## config.mk

```make
export PLATFORM = asap7
export DESIGN_NAME = sipo_rx
export DESIGN_NICKNAME = d
export VERILOG_FILES = /design/src/rtl/sipo_pkg.sv /design/src/rtl/sipo_shift_core.sv /design/src/rtl/sipo_rx.sv
export SDC_FILE = /design/constraint.sdc
export NUM_CORES = 1
export LEC_CHECK = 0
export BUFFER_PORTS_ARGS = -buffer_cell BUFx2_ASAP7_75t_R
export CORE_ASPECT_RATIO = 1.25
export CORE_MARGIN = 1.5
export CORE_UTILIZATION = 30
export CORNER = WC
export DETAILED_ROUTE_END_ITERATION = 7
export HOLD_SLACK_MARGIN = 5.0
export SLEW_MARGIN = 20
export SYNTH_ARGS = -nofsm -noshare
export SYNTH_HDL_FRONTEND = slang
export SYNTH_SLANG_ARGS = --single-unit
```

## constraint.sdc

```tcl
# times in ps, capacitances in fF
create_clock -name clk -period 575 [get_ports clk]
set_input_delay 57.5 -clock clk [delete_from_list [all_inputs] [get_ports clk]]
set_output_delay 57.5 -clock clk [all_outputs]
set_load 10 [all_outputs]
```

## src/rtl/sipo_pkg.sv

```systemverilog
// Shared types and helpers for the sipo_rx serial receiver.
package sipo_pkg;

    typedef enum logic [1:0] {
        IDLE = 2'd0,
        RECV = 2'd1,
        PAR  = 2'd2
    } sipo_state_e;

    localparam int unsigned SIPO_WIDTH_DEF = 4;

    // Ceiling log2, minimum 1; used to size the bit counter as clog2(WIDTH+1).
    function automatic int unsigned clog2(input int unsigned v);
        int unsigned r;
        r = 0;
        while ((64'd1 << r) < 64'(v)) begin
            r = r + 1;
        end
        return (r == 0) ? 1 : r;
    endfunction

endpackage

```

## src/rtl/sipo_shift_core.sv

```systemverilog
// Shift register, bit counter and frame FSM for sipo_rx.
// Optional trailing even-parity bit when SIPO_RX_PARITY_CHECK_EN is defined.
module sipo_shift_core
    import sipo_pkg::*;
#(
    parameter int unsigned WIDTH     = SIPO_WIDTH_DEF,
    parameter int unsigned MSB_FIRST = 1
) (
    input  logic             clk,
    input  logic             rst_n,
    input  logic             in,
    input  logic             in_valid,
    input  logic             sync,
    output logic             frame_done,
    output logic [WIDTH-1:0] word,
    output logic             word_perr,
    output logic             busy
);

    localparam int unsigned CW = clog2(WIDTH + 1);

    sipo_state_e      state_r, state_n, base_state_s;
    logic [WIDTH-1:0] shreg_r, shreg_n, base_shreg_s, shifted_s;
    logic [CW-1:0]    cnt_r, cnt_n, base_cnt_s;
    logic             busy_r;

    function automatic logic calc_perr(input logic [WIDTH-1:0] w, input logic p);
        return (^w) ^ p;
    endfunction

    // Next-state: sync first wipes the partial frame, then an accepted bit is applied.
    always_comb begin
        base_shreg_s = sync ? {WIDTH{1'b0}} : shreg_r;
        base_cnt_s   = sync ? {CW{1'b0}} : cnt_r;
        base_state_s = sync ? IDLE : state_r;
        if (MSB_FIRST != 0) begin
            shifted_s = {base_shreg_s[WIDTH-2:0], in};
        end else begin
            shifted_s = {in, base_shreg_s[WIDTH-1:1]};
        end
        shreg_n    = base_shreg_s;
        cnt_n      = base_cnt_s;
        state_n    = base_state_s;
        frame_done = 1'b0;
        word       = shifted_s;
        word_perr  = 1'b0;
        if (in_valid) begin
            case (base_state_s)
                IDLE, RECV: begin
                    shreg_n = shifted_s;
                    if (base_cnt_s == CW'(WIDTH - 1)) begin
`ifdef SIPO_RX_PARITY_CHECK_EN
                        cnt_n   = CW'(WIDTH);
                        state_n = PAR;
`else
                        frame_done = 1'b1;
                        cnt_n      = {CW{1'b0}};
                        state_n    = IDLE;
`endif
                    end else begin
                        cnt_n   = base_cnt_s + CW'(1);
                        state_n = RECV;
                    end
                end
                PAR: begin
`ifdef SIPO_RX_PARITY_CHECK_EN
                    frame_done = 1'b1;
                    word       = base_shreg_s;
                    word_perr  = calc_perr(base_shreg_s, in);
`endif
                    cnt_n   = {CW{1'b0}};
                    state_n = IDLE;
                end
                default: begin
                    cnt_n   = {CW{1'b0}};
                    state_n = IDLE;
                end
            endcase
        end else begin
            shreg_n = base_shreg_s;
        end
    end

    // Frame state registers.
    always_ff @(posedge clk or negedge rst_n) begin
        if (!rst_n) begin
            state_r <= IDLE;
            shreg_r <= {WIDTH{1'b0}};
            cnt_r   <= {CW{1'b0}};
            busy_r  <= 1'b0;
        end else begin
            state_r <= state_n;
            shreg_r <= shreg_n;
            cnt_r   <= cnt_n;
            busy_r  <= (state_n != IDLE);
        end
    end

    assign busy = busy_r;

endmodule

```

## src/rtl/sipo_rx.sv

```systemverilog
// Serial-in parallel-out receiver with one-word valid/ready holding register.
// Define SIPO_RX_PARITY_CHECK_EN to expect a trailing even-parity bit per word.
module sipo_rx
    import sipo_pkg::*;
#(
    parameter int unsigned WIDTH     = SIPO_WIDTH_DEF,
    parameter int unsigned MSB_FIRST = 1
) (
    input  logic             clk,
    input  logic             rst_n,
    input  logic             in,
    input  logic             in_valid,
    input  logic             sync,
    output logic [WIDTH-1:0] out,
    output logic             out_valid,
    input  logic             out_ready,
    output logic             busy,
    output logic             overrun,
    output logic             parity_err
);

    logic             frame_done_s;
    logic [WIDTH-1:0] word_s;
    logic             word_perr_s;
    logic [WIDTH-1:0] out_r;
    logic             out_valid_r;
    logic             overrun_r;
    logic             perr_r;
    logic             can_load_s;

    sipo_shift_core #(
        .WIDTH     (WIDTH),
        .MSB_FIRST (MSB_FIRST)
    ) u_core (
        .clk        (clk),
        .rst_n      (rst_n),
        .in         (in),
        .in_valid   (in_valid),
        .sync       (sync),
        .frame_done (frame_done_s),
        .word       (word_s),
        .word_perr  (word_perr_s),
        .busy       (busy)
    );

    // A new word may land when the slot is empty or is being drained this edge.
    assign can_load_s = !out_valid_r || out_ready;

    // Holding register, handshake and sticky overrun.
    always_ff @(posedge clk or negedge rst_n) begin
        if (!rst_n) begin
            out_r       <= {WIDTH{1'b0}};
            out_valid_r <= 1'b0;
            overrun_r   <= 1'b0;
            perr_r      <= 1'b0;
        end else begin
            if (frame_done_s && can_load_s) begin
                out_r       <= word_s;
                perr_r      <= word_perr_s;
                out_valid_r <= 1'b1;
            end else if (out_valid_r && out_ready) begin
                out_valid_r <= 1'b0;
            end else begin
                out_valid_r <= out_valid_r;
            end
            if (sync) begin
                overrun_r <= 1'b0;
            end else if (frame_done_s && !can_load_s) begin
                overrun_r <= 1'b1;
            end else begin
                overrun_r <= overrun_r;
            end
        end
    end

    assign out       = out_r;
    assign out_valid = out_valid_r;
    assign overrun   = overrun_r;
`ifdef SIPO_RX_PARITY_CHECK_EN
    assign parity_err = perr_r;
`else
    assign parity_err = 1'b0;
`endif

endmodule
```

==> results of run 1 <==
-- stage by stage --
stage	cell area [um2]	cells	hold slack [ps]	utilization [%]
2_1_floorplan	12.1	97	29.3	-
3_3_place_gp	13.5	149	76.4	36.4
3_5_place_dp	13.5	149	76.5	36.4
4_1_cts	13.9	154	18.2	37.4
5_1_grt	13.9	154	19.5	37.4
6_report	13.9	154	16.9	37.4
-- critical path, delay by kind of cell (launching register included) --
kind | cells | cell delay, ps
AOI/OAI and AO/OA | 1 | 40
DFF | 1 | 143
and+or+nand+nor | 2 | 119
-- kinds of logic (layout without fill, tap and decap cells) --
| kind of cell | count (synthesis) | in the layout | share of synthesized area, % |
|---|---|---|---|
| simple gates | 23 | 23 | 19.4 |
| flops | 15 | 15 | 49.4 |
| compound gates | 17 | 17 | 16.5 |
| buf+inv | 26 | 33 | 13.9 |
| other cells | 2 | 16 | 0.760 |
-- power breakdown --
group          switching, W  internal [W]  total (W)
sequential       0.00000170     0.0000210  0.0000228
clock            0.00000743    0.00000549  0.0000129
combinational     0.0000136    0.00000595  0.0000196
total             0.0000227     0.0000325  0.0000553
-- sequential cells by signal, indices dropped and copies added, names as in the netlist --
name            cells
out                 4
u_core.cnt_r        3
out_valid           1
u_core.state_r      2
u_core.shreg_r      3
overrun             1
u_core.busy         1
-- per-layer routing --
layer | global-route usage [%] | share of wire, %
M5 | 0.915 | 2.1
M2 | 6.66 | 43
M7 | 0 | 0
M3 | 5.72 | 47
M6 | 0 | 0
M4 | 1.61 | 7.9
-- worst min-delay path by stage --
stage	from	endpoint	slack (ps)	depth (start not counted)
floorplan	rst_n	out[0]	29	0
global placement	rst_n	u_core.shreg_r[2]	76	1
detailed placement	rst_n	u_core.shreg_r[2]	76	1
CTS	rst_n	u_core.shreg_r[2]	18	2
global route	rst_n	out[2]	19	2
finish	rst_n	out[2]	17	2
-- area by class of cell --
cell class                      count  area, um2  share of cell area [%]
Tie cell                           16      0.700                    5.03
Multi-Input combinational cell     40       4.13                    29.7
Inverter                           16      0.700                    5.03
Sequential cell                    15       5.69                    40.9
Timing Repair Buffer               13      0.948                    6.81
Clock buffer                        4      0.292                    2.10
Tap cell                           50       1.46                    10.5
-- layout by cell type, fill, tap and decap left out, drive strengths merged --
master / n
BUF: 17
INV: 16
DFFASRHQN: 15
TIEHI: 15
NAND2: 5
AO21: 5
NOR2: 4
OA211: 4
AND5: 4
AND2: 3
AO32: 3
OA21: 2
OR2: 2
OR3: 2
AO22: 1
AND3: 1
OR4: 1
OAI22: 1
OR5: 1
AOI21: 1
TIELO: 1
==> metrics.cfg, run 1 <==
[setup_path]
r2r_cells = 3
cp_slowest_cell = DFFASRHQNx1
worstSetupStartpoint = u_core.state_r[1]
crit_chain = NAND2x2 > OR5x1 > AO21x2
critPathMaxFanout = 9
r2r-end = out[0]
regToRegSetupSlack_ps = 242
worstSetupPathType = reg -> reg
cpPeakStageDelay_ps = 143
endpoint = out[0]
worst_setup_path_end_kind = flop
required_ps = 609
worstPathArrival_ps = 367
timing.rr.start = u_core.state_r[1]
cp-start-kind = flop

[logic_synthesis]
ys_ff_latch = 15
netlist_top_cells_count = INVx1 (16), DFFASRHQNx1 (15), BUFx2 (6)
synth_largest_area_cell = DFFASRHQNx1
yosysWarnings = 1
yosysUniqueCellTypes = 25
synth_ff_type = DFFASRHQNx1
synth.avg_cell_area_um2 = 0.139
async_reset_ff_share_pct = 100
synth_area_um2 = 11.5
synth_most_common_cell = INVx1
netlist.area_leader.share_pct = 49.4
yosys-top-cells-area = DFFASRHQNx1 (49%), INVx1 (6.1%), AND5x1 (4.1%), OA211x2 (4.1%), BUFx2 (3.8%)
synthCells = 83
yosysSeqAreaShare_pct = 49.4

[run]
maxCapViolations = 0

[timing]
fin_worst_skew_ps = 6.81
worstMarginPinSlew_ps = 120
fin_setup_tns_ps = 0
layout_min_cycle_time_ps = 333
max_slew_margin_pct = 62.5
hold_viol = 0
rsz0062_at_grt = no
setup_ws_ps = 242
fin_crit_sh_pct = 57.9
setup-violations-final = 0
timing.fmax_mhz = 3010
finalMaxSlewViolations = 0

[global_routing]
track_usage_pct = 3.04
grt_pass1_vias = 734
grt-ovfl-total = 0
grt_max_degree = 16
grt_pass1_wl_um = 328

[power]
cellLeakagePower_nw = 113
ir_worst_vdd_mv = 1.95
finalPower_w = 0.0000553
p_per_area_nw_per_um2 = 3970

[clock_tree]
cts-resized-gates = 0
cts_sinks = 15
cts_hold_buf = 1
cts_setup_buffers = 0
root_buffer = BUFx2
clk_pin_slew_worst_paths_ps = 43
cts_htree_levels = 1
cts_tree = done
cts_made_buffers = 3
cts_buffer_depth = 2
clk_latency_ps = 64

[floorplan]
initial_utilization_pct = 30.9
die_w_um = 8.54
dieArea_um2 = 84.7
io_pins = 14
num_rows = 25
die_h_um = 9.92
core_area_um2 = 37.2

[finish]
syn_to_final_growth_pct = 20.9
fillCellCount = 199
fin_nets = 111
antenna_cells = 0
drive_gt1_share_pct = 30.8

[placed_design]
place_worst_setup_slack_ps = 251
portBuffers = 12
gp_congestion = 0.499
hpwl_um = 151

[detailed_routing]
wl_m3_um = 89
drc_errors = 0
drtAntennaViolNets = 0
viasPerCell = 4.83
dr.pass1.iters = 2
post_drt_wl_per_cell_um = 1.24
dr.first_iter.drc_count = 19
vias = 744
wirelength_m2_um = 82
wl_m4_um = 15
routed_wl_um = 191

[status]
status = finished clean

[worst_hold_path]
hp-class = in -> async

(Power assumes the default switching activity.)
==> inputs of run 2 (changes only) <==
==> constraint.sdc (replaced) <==
# times in ps, capacitances in fF
create_clock -name clk -period 330 [get_ports clk]
set_input_delay 33 -clock clk [delete_from_list [all_inputs] [get_ports clk]]
set_output_delay 33 -clock clk [all_outputs]
set_load 10 [all_outputs]
==> run 2 against run 1 <==
  * First-iteration DRC count fell by 11%
  * Global-route usage shrank 0.24 points
  * Combinational power up 81%
  * Sequential share of layout area fell by 1.2 points
  * Final cell count up 3.9%
  * Die area unchanged
  * Critical path type unchanged
  * Highest routed layer unchanged
==> metrics.cfg, run 2 (synthesis results as in run 1) <==
[power]
p_per_area_nw_per_um2 = 6770  ; +70%
cellLeakagePower_nw = 119  ; +5.7%
finalPower_w = 0.0000971  ; +76%
ir_worst_vdd_mv = 3.46  ; +78%

[setup_path]
crit_family = flip-flops
timing.rr.start = u_core.state_r[1]
regToRegSetupSlack_ps = 21  ; -221 ps
worstSetupPathType = reg -> reg
r2r_cells = 3  ; unchanged
cpPeakStageDelay_ps = 131  ; -12 ps
crit_chain = NAND2x2 > OR5x1 > AO21x2
timing.critical_path.buf_inv = 0  ; unchanged
worstPathArrival_ps = 346  ; -21 ps
r2r-end = out[2]
cp-start-kind = flop
critPathMaxFanout = 7  ; -2
cp_slowest_cell = DFFASRHQNx1
required_ps = 367  ; -242 ps
worst_setup_path_end_kind = flop

[timing]
fin_crit_sh_pct = 93.6  ; +36 points
fin_worst_skew_ps = 5.11  ; -1.70 ps
worstMarginPinSlew_ps = 99.6  ; -20.3 ps
setup-violations-final = 0  ; unchanged
layout_min_cycle_time_ps = 309  ; -23.8 ps
hold_viol = 0  ; unchanged
rsz0062_at_grt = no
fin_setup_tns_ps = 0  ; unchanged
timing.fmax_mhz = 3240  ; +7.7%
finalMaxSlewViolations = 0  ; unchanged
max_slew_margin_pct = 68.9  ; +6.3 points

[finish]
layout_common_cells = BUFx2 (23), INVx1 (16), DFFASRHQNx1 (15), TIEHIx1 (15)
drive_gt1_share_pct = 34.5  ; +3.8 points
design_area_um2 = 14.3  ; +3.1%
antenna_cells = 0  ; unchanged
fillCellCount = 192  ; -3.5%
finalNonFillerCells = 160  ; +3.9%
mostFrequentLayoutCell = BUFx2
syn_to_final_growth_pct = 24.7
final_util_pct = 38.6  ; +1.2 points
multi_input_area_um2 = 4.13  ; unchanged
seq_area_um2 = 5.69  ; unchanged
largest_reg_flops = 4  ; unchanged
fin_nets = 117  ; +5.4%

[detailed_routing]
viasPerCell = 4.68  ; -3.1%
wl_m4_um = 15  ; unchanged
routed_wl_um = 188  ; -1.6%
drtAntennaViolNets = 0  ; unchanged
post_drt_wl_per_cell_um = 1.18  ; -5.3%
top_layer_used = M5
dr.first_iter.drc_count = 17  ; -2
vias = 749  ; +0.67%
dr.pass1.iters = 2  ; unchanged
drc_errors = 0  ; unchanged
wl_m3_um = 85  ; -4.5%
wirelength_m2_um = 84  ; +2.4%

[floorplan]
die_h_um = 9.92  ; unchanged
dieArea_um2 = 84.7  ; unchanged
die_w_um = 8.54  ; unchanged
core_area_um2 = 37.2  ; unchanged
num_rows = 25  ; unchanged
io_pins = 14  ; unchanged
initial_utilization_pct = 30.9  ; unchanged

[global_routing]
track_usage_pct = 2.80  ; -0.24 points
grt_pass1_wl_um = 307  ; -6.4%
grt_pass1_vias = 682  ; -7.1%
grt-ovfl-total = 0  ; unchanged
grt_max_degree = 16  ; unchanged

[placed_design]
numPlacedInstances = 152  ; +2.0%
dpl_cell_area_um2 = 13.8  ; +1.6%
hpwl_um = 147  ; -2.7%
gp_congestion = 0.487  ; -2.2%
portBuffers = 12  ; unchanged

[run]
maxCapViolations = 0  ; unchanged

[status]
status = finished clean

[clock_tree]
clk_pin_slew_worst_paths_ps = 42  ; about the same
cts_htree_levels = 1  ; unchanged
cts_setup_buffers = 0  ; unchanged
cts_hold_buf = 4  ; +3
cts_sinks = 15  ; unchanged
clk_latency_ps = 63  ; about the same
root_buffer = BUFx2
cts_tree = done
cts_made_buffers = 3  ; unchanged
cts-resized-gates = 0  ; unchanged
cts_buffer_depth = 2  ; unchanged

[worst_hold_path]
min_delay_worst_endpoint = out_valid
hold_depth = 3
hp-start = out_ready
hp-class = in -> reg

-- run 2: changes by cell type in the layout (fill, tap and decap cells not counted) --
cell,delta
BUFx2,+6
-- run 2: worst reg2reg max path: cells and delay by family (launching register included) --
family             cells  stage delay [ps]
and+or+nand+nor        2              113
AOI/OAI and AO/OA      1               39
DFF                    1              131
-- run 2: worst max-delay path by stage --
stage / start / endpoint / slack (ps) / depth (start not counted)
floorplan: u_core.cnt_r[1] / out[3] / 28 / 3
global placement: u_core.state_r[1] / out[3] / 29 / 3
detailed placement: u_core.state_r[1] / out[3] / 25 / 3
CTS: u_core.state_r[1] / out[2] / 20 / 3
global route: u_core.state_r[1] / out[2] / 13 / 3
finish: u_core.state_r[1] / out[2] / 21 / 3
-- run 2: where the power goes --
part | leakage (nW) | switching (W) | internal (W) | total, W
combinational | 83.4 | 0.0000243 | 0.0000111 | 0.0000355
clock | 3.77 | 0.0000131 | 0.00000958 | 0.0000226
sequential | 32.0 | 0.00000226 | 0.0000367 | 0.0000389
-- run 2: final cells by class --
class | count | share of cell area, %
flip-flops and latches | 15 | 39.6
multi-input cells | 40 | 28.8
well taps | 50 | 10.2
repair buffers | 19 | 9.65
inverters | 16 | 4.88
tie cells | 16 | 4.88
clock buffers | 4 | 2.03
-- run 2: metrics by stage --
step,hold WS [ps],setup WS [ps]
after CTS,6.81,20.1
after floorplan,4.75,28.0
final,6.65,21.0
after global placement,52.1,28.8
after global routing,5.76,12.7
after detailed placement,52.6,25.0
-- run 2: routing by layer --
| layer | GRT usage, % | vias to the layer above |
|---|---|---|
| M1 | - | 307 |
| M6 | 0 | 0 |
| M5 | 0.915 | 0 |
| M3 | 4.96 | 26 |
| M2 | 6.48 | 412 |
| M7 | 0 | - |
| M4 | 1.46 | 4 |
==> inputs of run 3 (changes only) <==
--- a/config.mk
+++ b/config.mk
@@ -5,6 +5,7 @@
 export SDC_FILE = /design/constraint.sdc
 export NUM_CORES = 1
 export LEC_CHECK = 0
+export ABC_AREA = 1
 export BUFFER_PORTS_ARGS = -buffer_cell BUFx2_ASAP7_75t_R
 export CORE_ASPECT_RATIO = 1.25
 export CORE_MARGIN = 1.5
==> run 3 against run 2 <==
  * Synthesized cell count decreased by 8.4%
  * Final cell count shrank 0.63%
  * Die area is 3.1% higher
  * Sequential power fell by 16%
  * Largest cell class unchanged
  * Critical path type unchanged
  * Clock skew rose by 1.2 ps
==> metrics.cfg, run 3 <==
[status]
status = finished clean

[detailed_routing]
dr.first_iter.drc_count = 9  ; -8
wirelength_m2_um = 71  ; -15%
wl_m4_um = 12  ; -20%
routed_wl_um = 187  ; -0.53%
viasPerCell = 4.31  ; -7.8%
drc_errors = 0  ; unchanged
dr.pass1.iters = 2  ; unchanged
wl_m3_um = 98  ; +15%
drtAntennaViolNets = 0  ; unchanged
post_drt_wl_per_cell_um = 1.18  ; about the same
vias = 686  ; -8.4%

[global_routing]
grt_pass1_vias = 674  ; -1.2%
grt-ovfl-total = 0  ; unchanged
grt_pass1_wl_um = 302  ; -1.6%
grt_max_degree = 16  ; unchanged
track_usage_pct = 2.79  ; -0.010 points

[finish]
design_area_um2 = 15.3  ; +6.3%
antenna_cells = 0  ; unchanged
syn_to_final_growth_pct = 26.6
largest_reg_flops = 4  ; unchanged
mostFrequentLayoutCell = BUFx2
finalNonFillerCells = 159  ; -0.63%
layout_common_cells = BUFx2 (21), DFFASRHQNx1 (15), TIEHIx1 (15)
drive_gt1_share_pct = 32.1  ; -2.4 points
fin_nets = 116  ; -0.85%

[clock_tree]
cts_htree_levels = 1  ; unchanged
cts_tree = done
cts_made_buffers = 3  ; unchanged
clk_pin_slew_worst_paths_ps = 44  ; +2 ps
cts_setup_buffers = 0  ; unchanged
clk_latency_ps = 64  ; +2 ps
cts_sinks = 15  ; unchanged
root_buffer = BUFx2
cts_buffer_depth = 2  ; unchanged

[floorplan]
io_pins = 14  ; unchanged
num_rows = 25  ; unchanged
dieArea_um2 = 87.4  ; +3.1%
initial_utilization_pct = 31.8  ; +0.83 points
die_h_um = 10.1  ; +1.6%
die_w_um = 8.67  ; +1.5%
core_area_um2 = 37.9  ; +2.0%

[timing]
hold_viol = 0  ; unchanged
timing.fmax_mhz = 3360  ; +3.9%
worstMarginPinSlew_ps = 104  ; +4.44 ps
rsz0062_at_grt = no
fin_worst_skew_ps = 6.30  ; +1.19 ps
setup-violations-final = 0  ; unchanged
fin_setup_tns_ps = 0  ; unchanged
max_slew_margin_pct = 67.5  ; -1.4 points
finalMaxSlewViolations = 0  ; unchanged
fin_crit_sh_pct = 90.1  ; -3.5 points
layout_min_cycle_time_ps = 297  ; -11.7 ps

[setup_path]
cp_slowest_cell = DFFASRHQNx1
timing.critical_path.buf_inv = 1  ; +1
critPathMaxFanout = 5  ; -2
worstPathArrival_ps = 333  ; -12 ps
crit_family = flip-flops
crit_chain = INVx1 > NAND3x1 > NOR2x2 > NAND2x1 > AOI21x1
cp-start-kind = flop
worst_setup_path_end_kind = flop
worstSetupPathType = reg -> reg
cpPeakStageDelay_ps = 119  ; -12 ps
required_ps = 366  ; about the same

[logic_synthesis]
netlist.area_leader.share_pct = 47.2  ; -2.2 points
synth_comb_area_leader = simple AND/OR/NAND/NOR gates
yosys-top-cells-area = DFFASRHQNx1 (47%), NAND3x1 (8.0%), NAND2x1 (5.1%), OAI21x1 (4.8%), BUFx12f (4.4%)
ys_ff_latch = 15  ; unchanged
yosysWarnings = 1  ; unchanged
synth.avg_cell_area_um2 = 0.158  ; +14%
yosys.area_share.adder_pct = 0  ; unchanged
synthCells = 76  ; -8.4%
yosysUniqueCellTypes = 23  ; -8.0%
netlist_top_cells_count = DFFASRHQNx1 (15), INVx1 (12), NAND2x1 (7)
synth_simple_gate_area_share_pct = 29.8  ; +10 points
synth_compound_area_share_pct = 11.3  ; -5.2 points
yosysSeqAreaShare_pct = 47.2  ; -2.2 points
synth_largest_area_cell = DFFASRHQNx1
synth_most_common_cell = DFFASRHQNx1
synth_xor_area_share_pct = 0  ; unchanged
synth_ff_type = DFFASRHQNx1
synth_area_um2 = 12.0  ; +4.7%
async_reset_ff_share_pct = 100  ; unchanged

[placed_design]
dpl_cell_area_um2 = 14.5  ; +5.6%
numPlacedInstances = 151  ; -0.66%
hpwl_um = 156  ; +6.5%
gp_congestion = 0.480  ; -1.5%
portBuffers = 12  ; unchanged

[power]
p_per_area_nw_per_um2 = 5700  ; -16%
cellLeakagePower_nw = 131  ; +9.7%
ir_worst_vdd_mv = 2.31  ; -33%

[run]
maxCapViolations = 0  ; unchanged

[worst_hold_path]
hp-class = in -> reg

## run 3: cell types whose count changed in the layout (fill, tap and decap cells not counted), sizes merged, moves of 2 or more
cell   delta
NAND3     +7
OAI21     +5
INV       -2
NAND2     +2
NOR2      +3
NOR3      +2
OA211     -4
AO32      -3
AND5      -4
## run 3: routing by layer
| layer | share of wire (%) | track usage, % | up-vias |
|---|---|---|---|
| M5 | 2.7 | 1.28 | 0 |
| M6 | 0 | 0 | 0 |
| M2 | 38 | 5.55 | 374 |
| M4 | 6.4 | 1.19 | 8 |
| M7 | 0 | 0 | - |
| M3 | 52 | 5.59 | 23 |
| M1 | - | - | 281 |
## run 3: cell type report
class	instances	area [um2]
clock buffers	4	0.423
fillers	200	22.7
inverters	14	0.729
multi-input cells	42	4.94
flip-flops and latches	15	5.69
well taps	50	1.46
tie cells	16	0.700
repair buffers	18	1.31
## run 3: where the power goes
group          internal, W  switching, W
sequential       0.0000312    0.00000147
combinational   0.00000695     0.0000165
clock            0.0000172     0.0000135
## run 3: kinds of logic (layout without fill, tap and decap cells)
family	Yosys count	after routing
buffers and inverters	17	36
AO/OA/AOI/OAI	13	13
other	2	16
flip-flops	15	15
AND/OR/NAND/NOR	29	29
## run 3: final timing paths
path                                 start           endpoint  slack, ps  cells past startpoint
setup / recovery           u_core.cnt_r[1]            overrun         33                      5
hold / removal                    in_valid  u_core.state_r[1]          7                      3
setup reg to reg           u_core.cnt_r[1]            overrun         33                      5
hold reg to reg                    overrun            overrun         86                      1
max in group asynchronous            rst_n          out_valid        278                      3
min in group asynchronous            rst_n             out[0]         15                      3
## run 3: tightest hold or removal path, delay by kind of cell
kind | cells | cell delay (ps)
buf+inv | 2 | 38
simple gates | 1 | 28
## run 3: per-stage QoR
| step | setup WS (ps) | hold WS [ps] | power (W) | utilization, % |
|---|---|---|---|---|
| 6_report | 32.8 | 7.44 | 0.0000870 | 40.2 |
| 5_1_grt | 20.2 | 6.35 | 0.0000904 | 40.2 |
| 4_1_cts | 28.4 | 8.38 | 0.0000880 | 40.2 |
| 3_5_place_dp | 33.6 | 53.0 | 0.0000568 | 38.3 |
| 3_3_place_gp | 36.3 | 52.3 | 0.0000566 | 38.3 |
| 2_1_floorplan | 48.7 | 4.75 | 0.0000535 | - |
## run 3: timing repair
action,CTS,global route
hold buffers,4,0
endpoints found under the setup margin,0,0
gates resized for setup,0,0
endpoints found under the hold margin,17,0
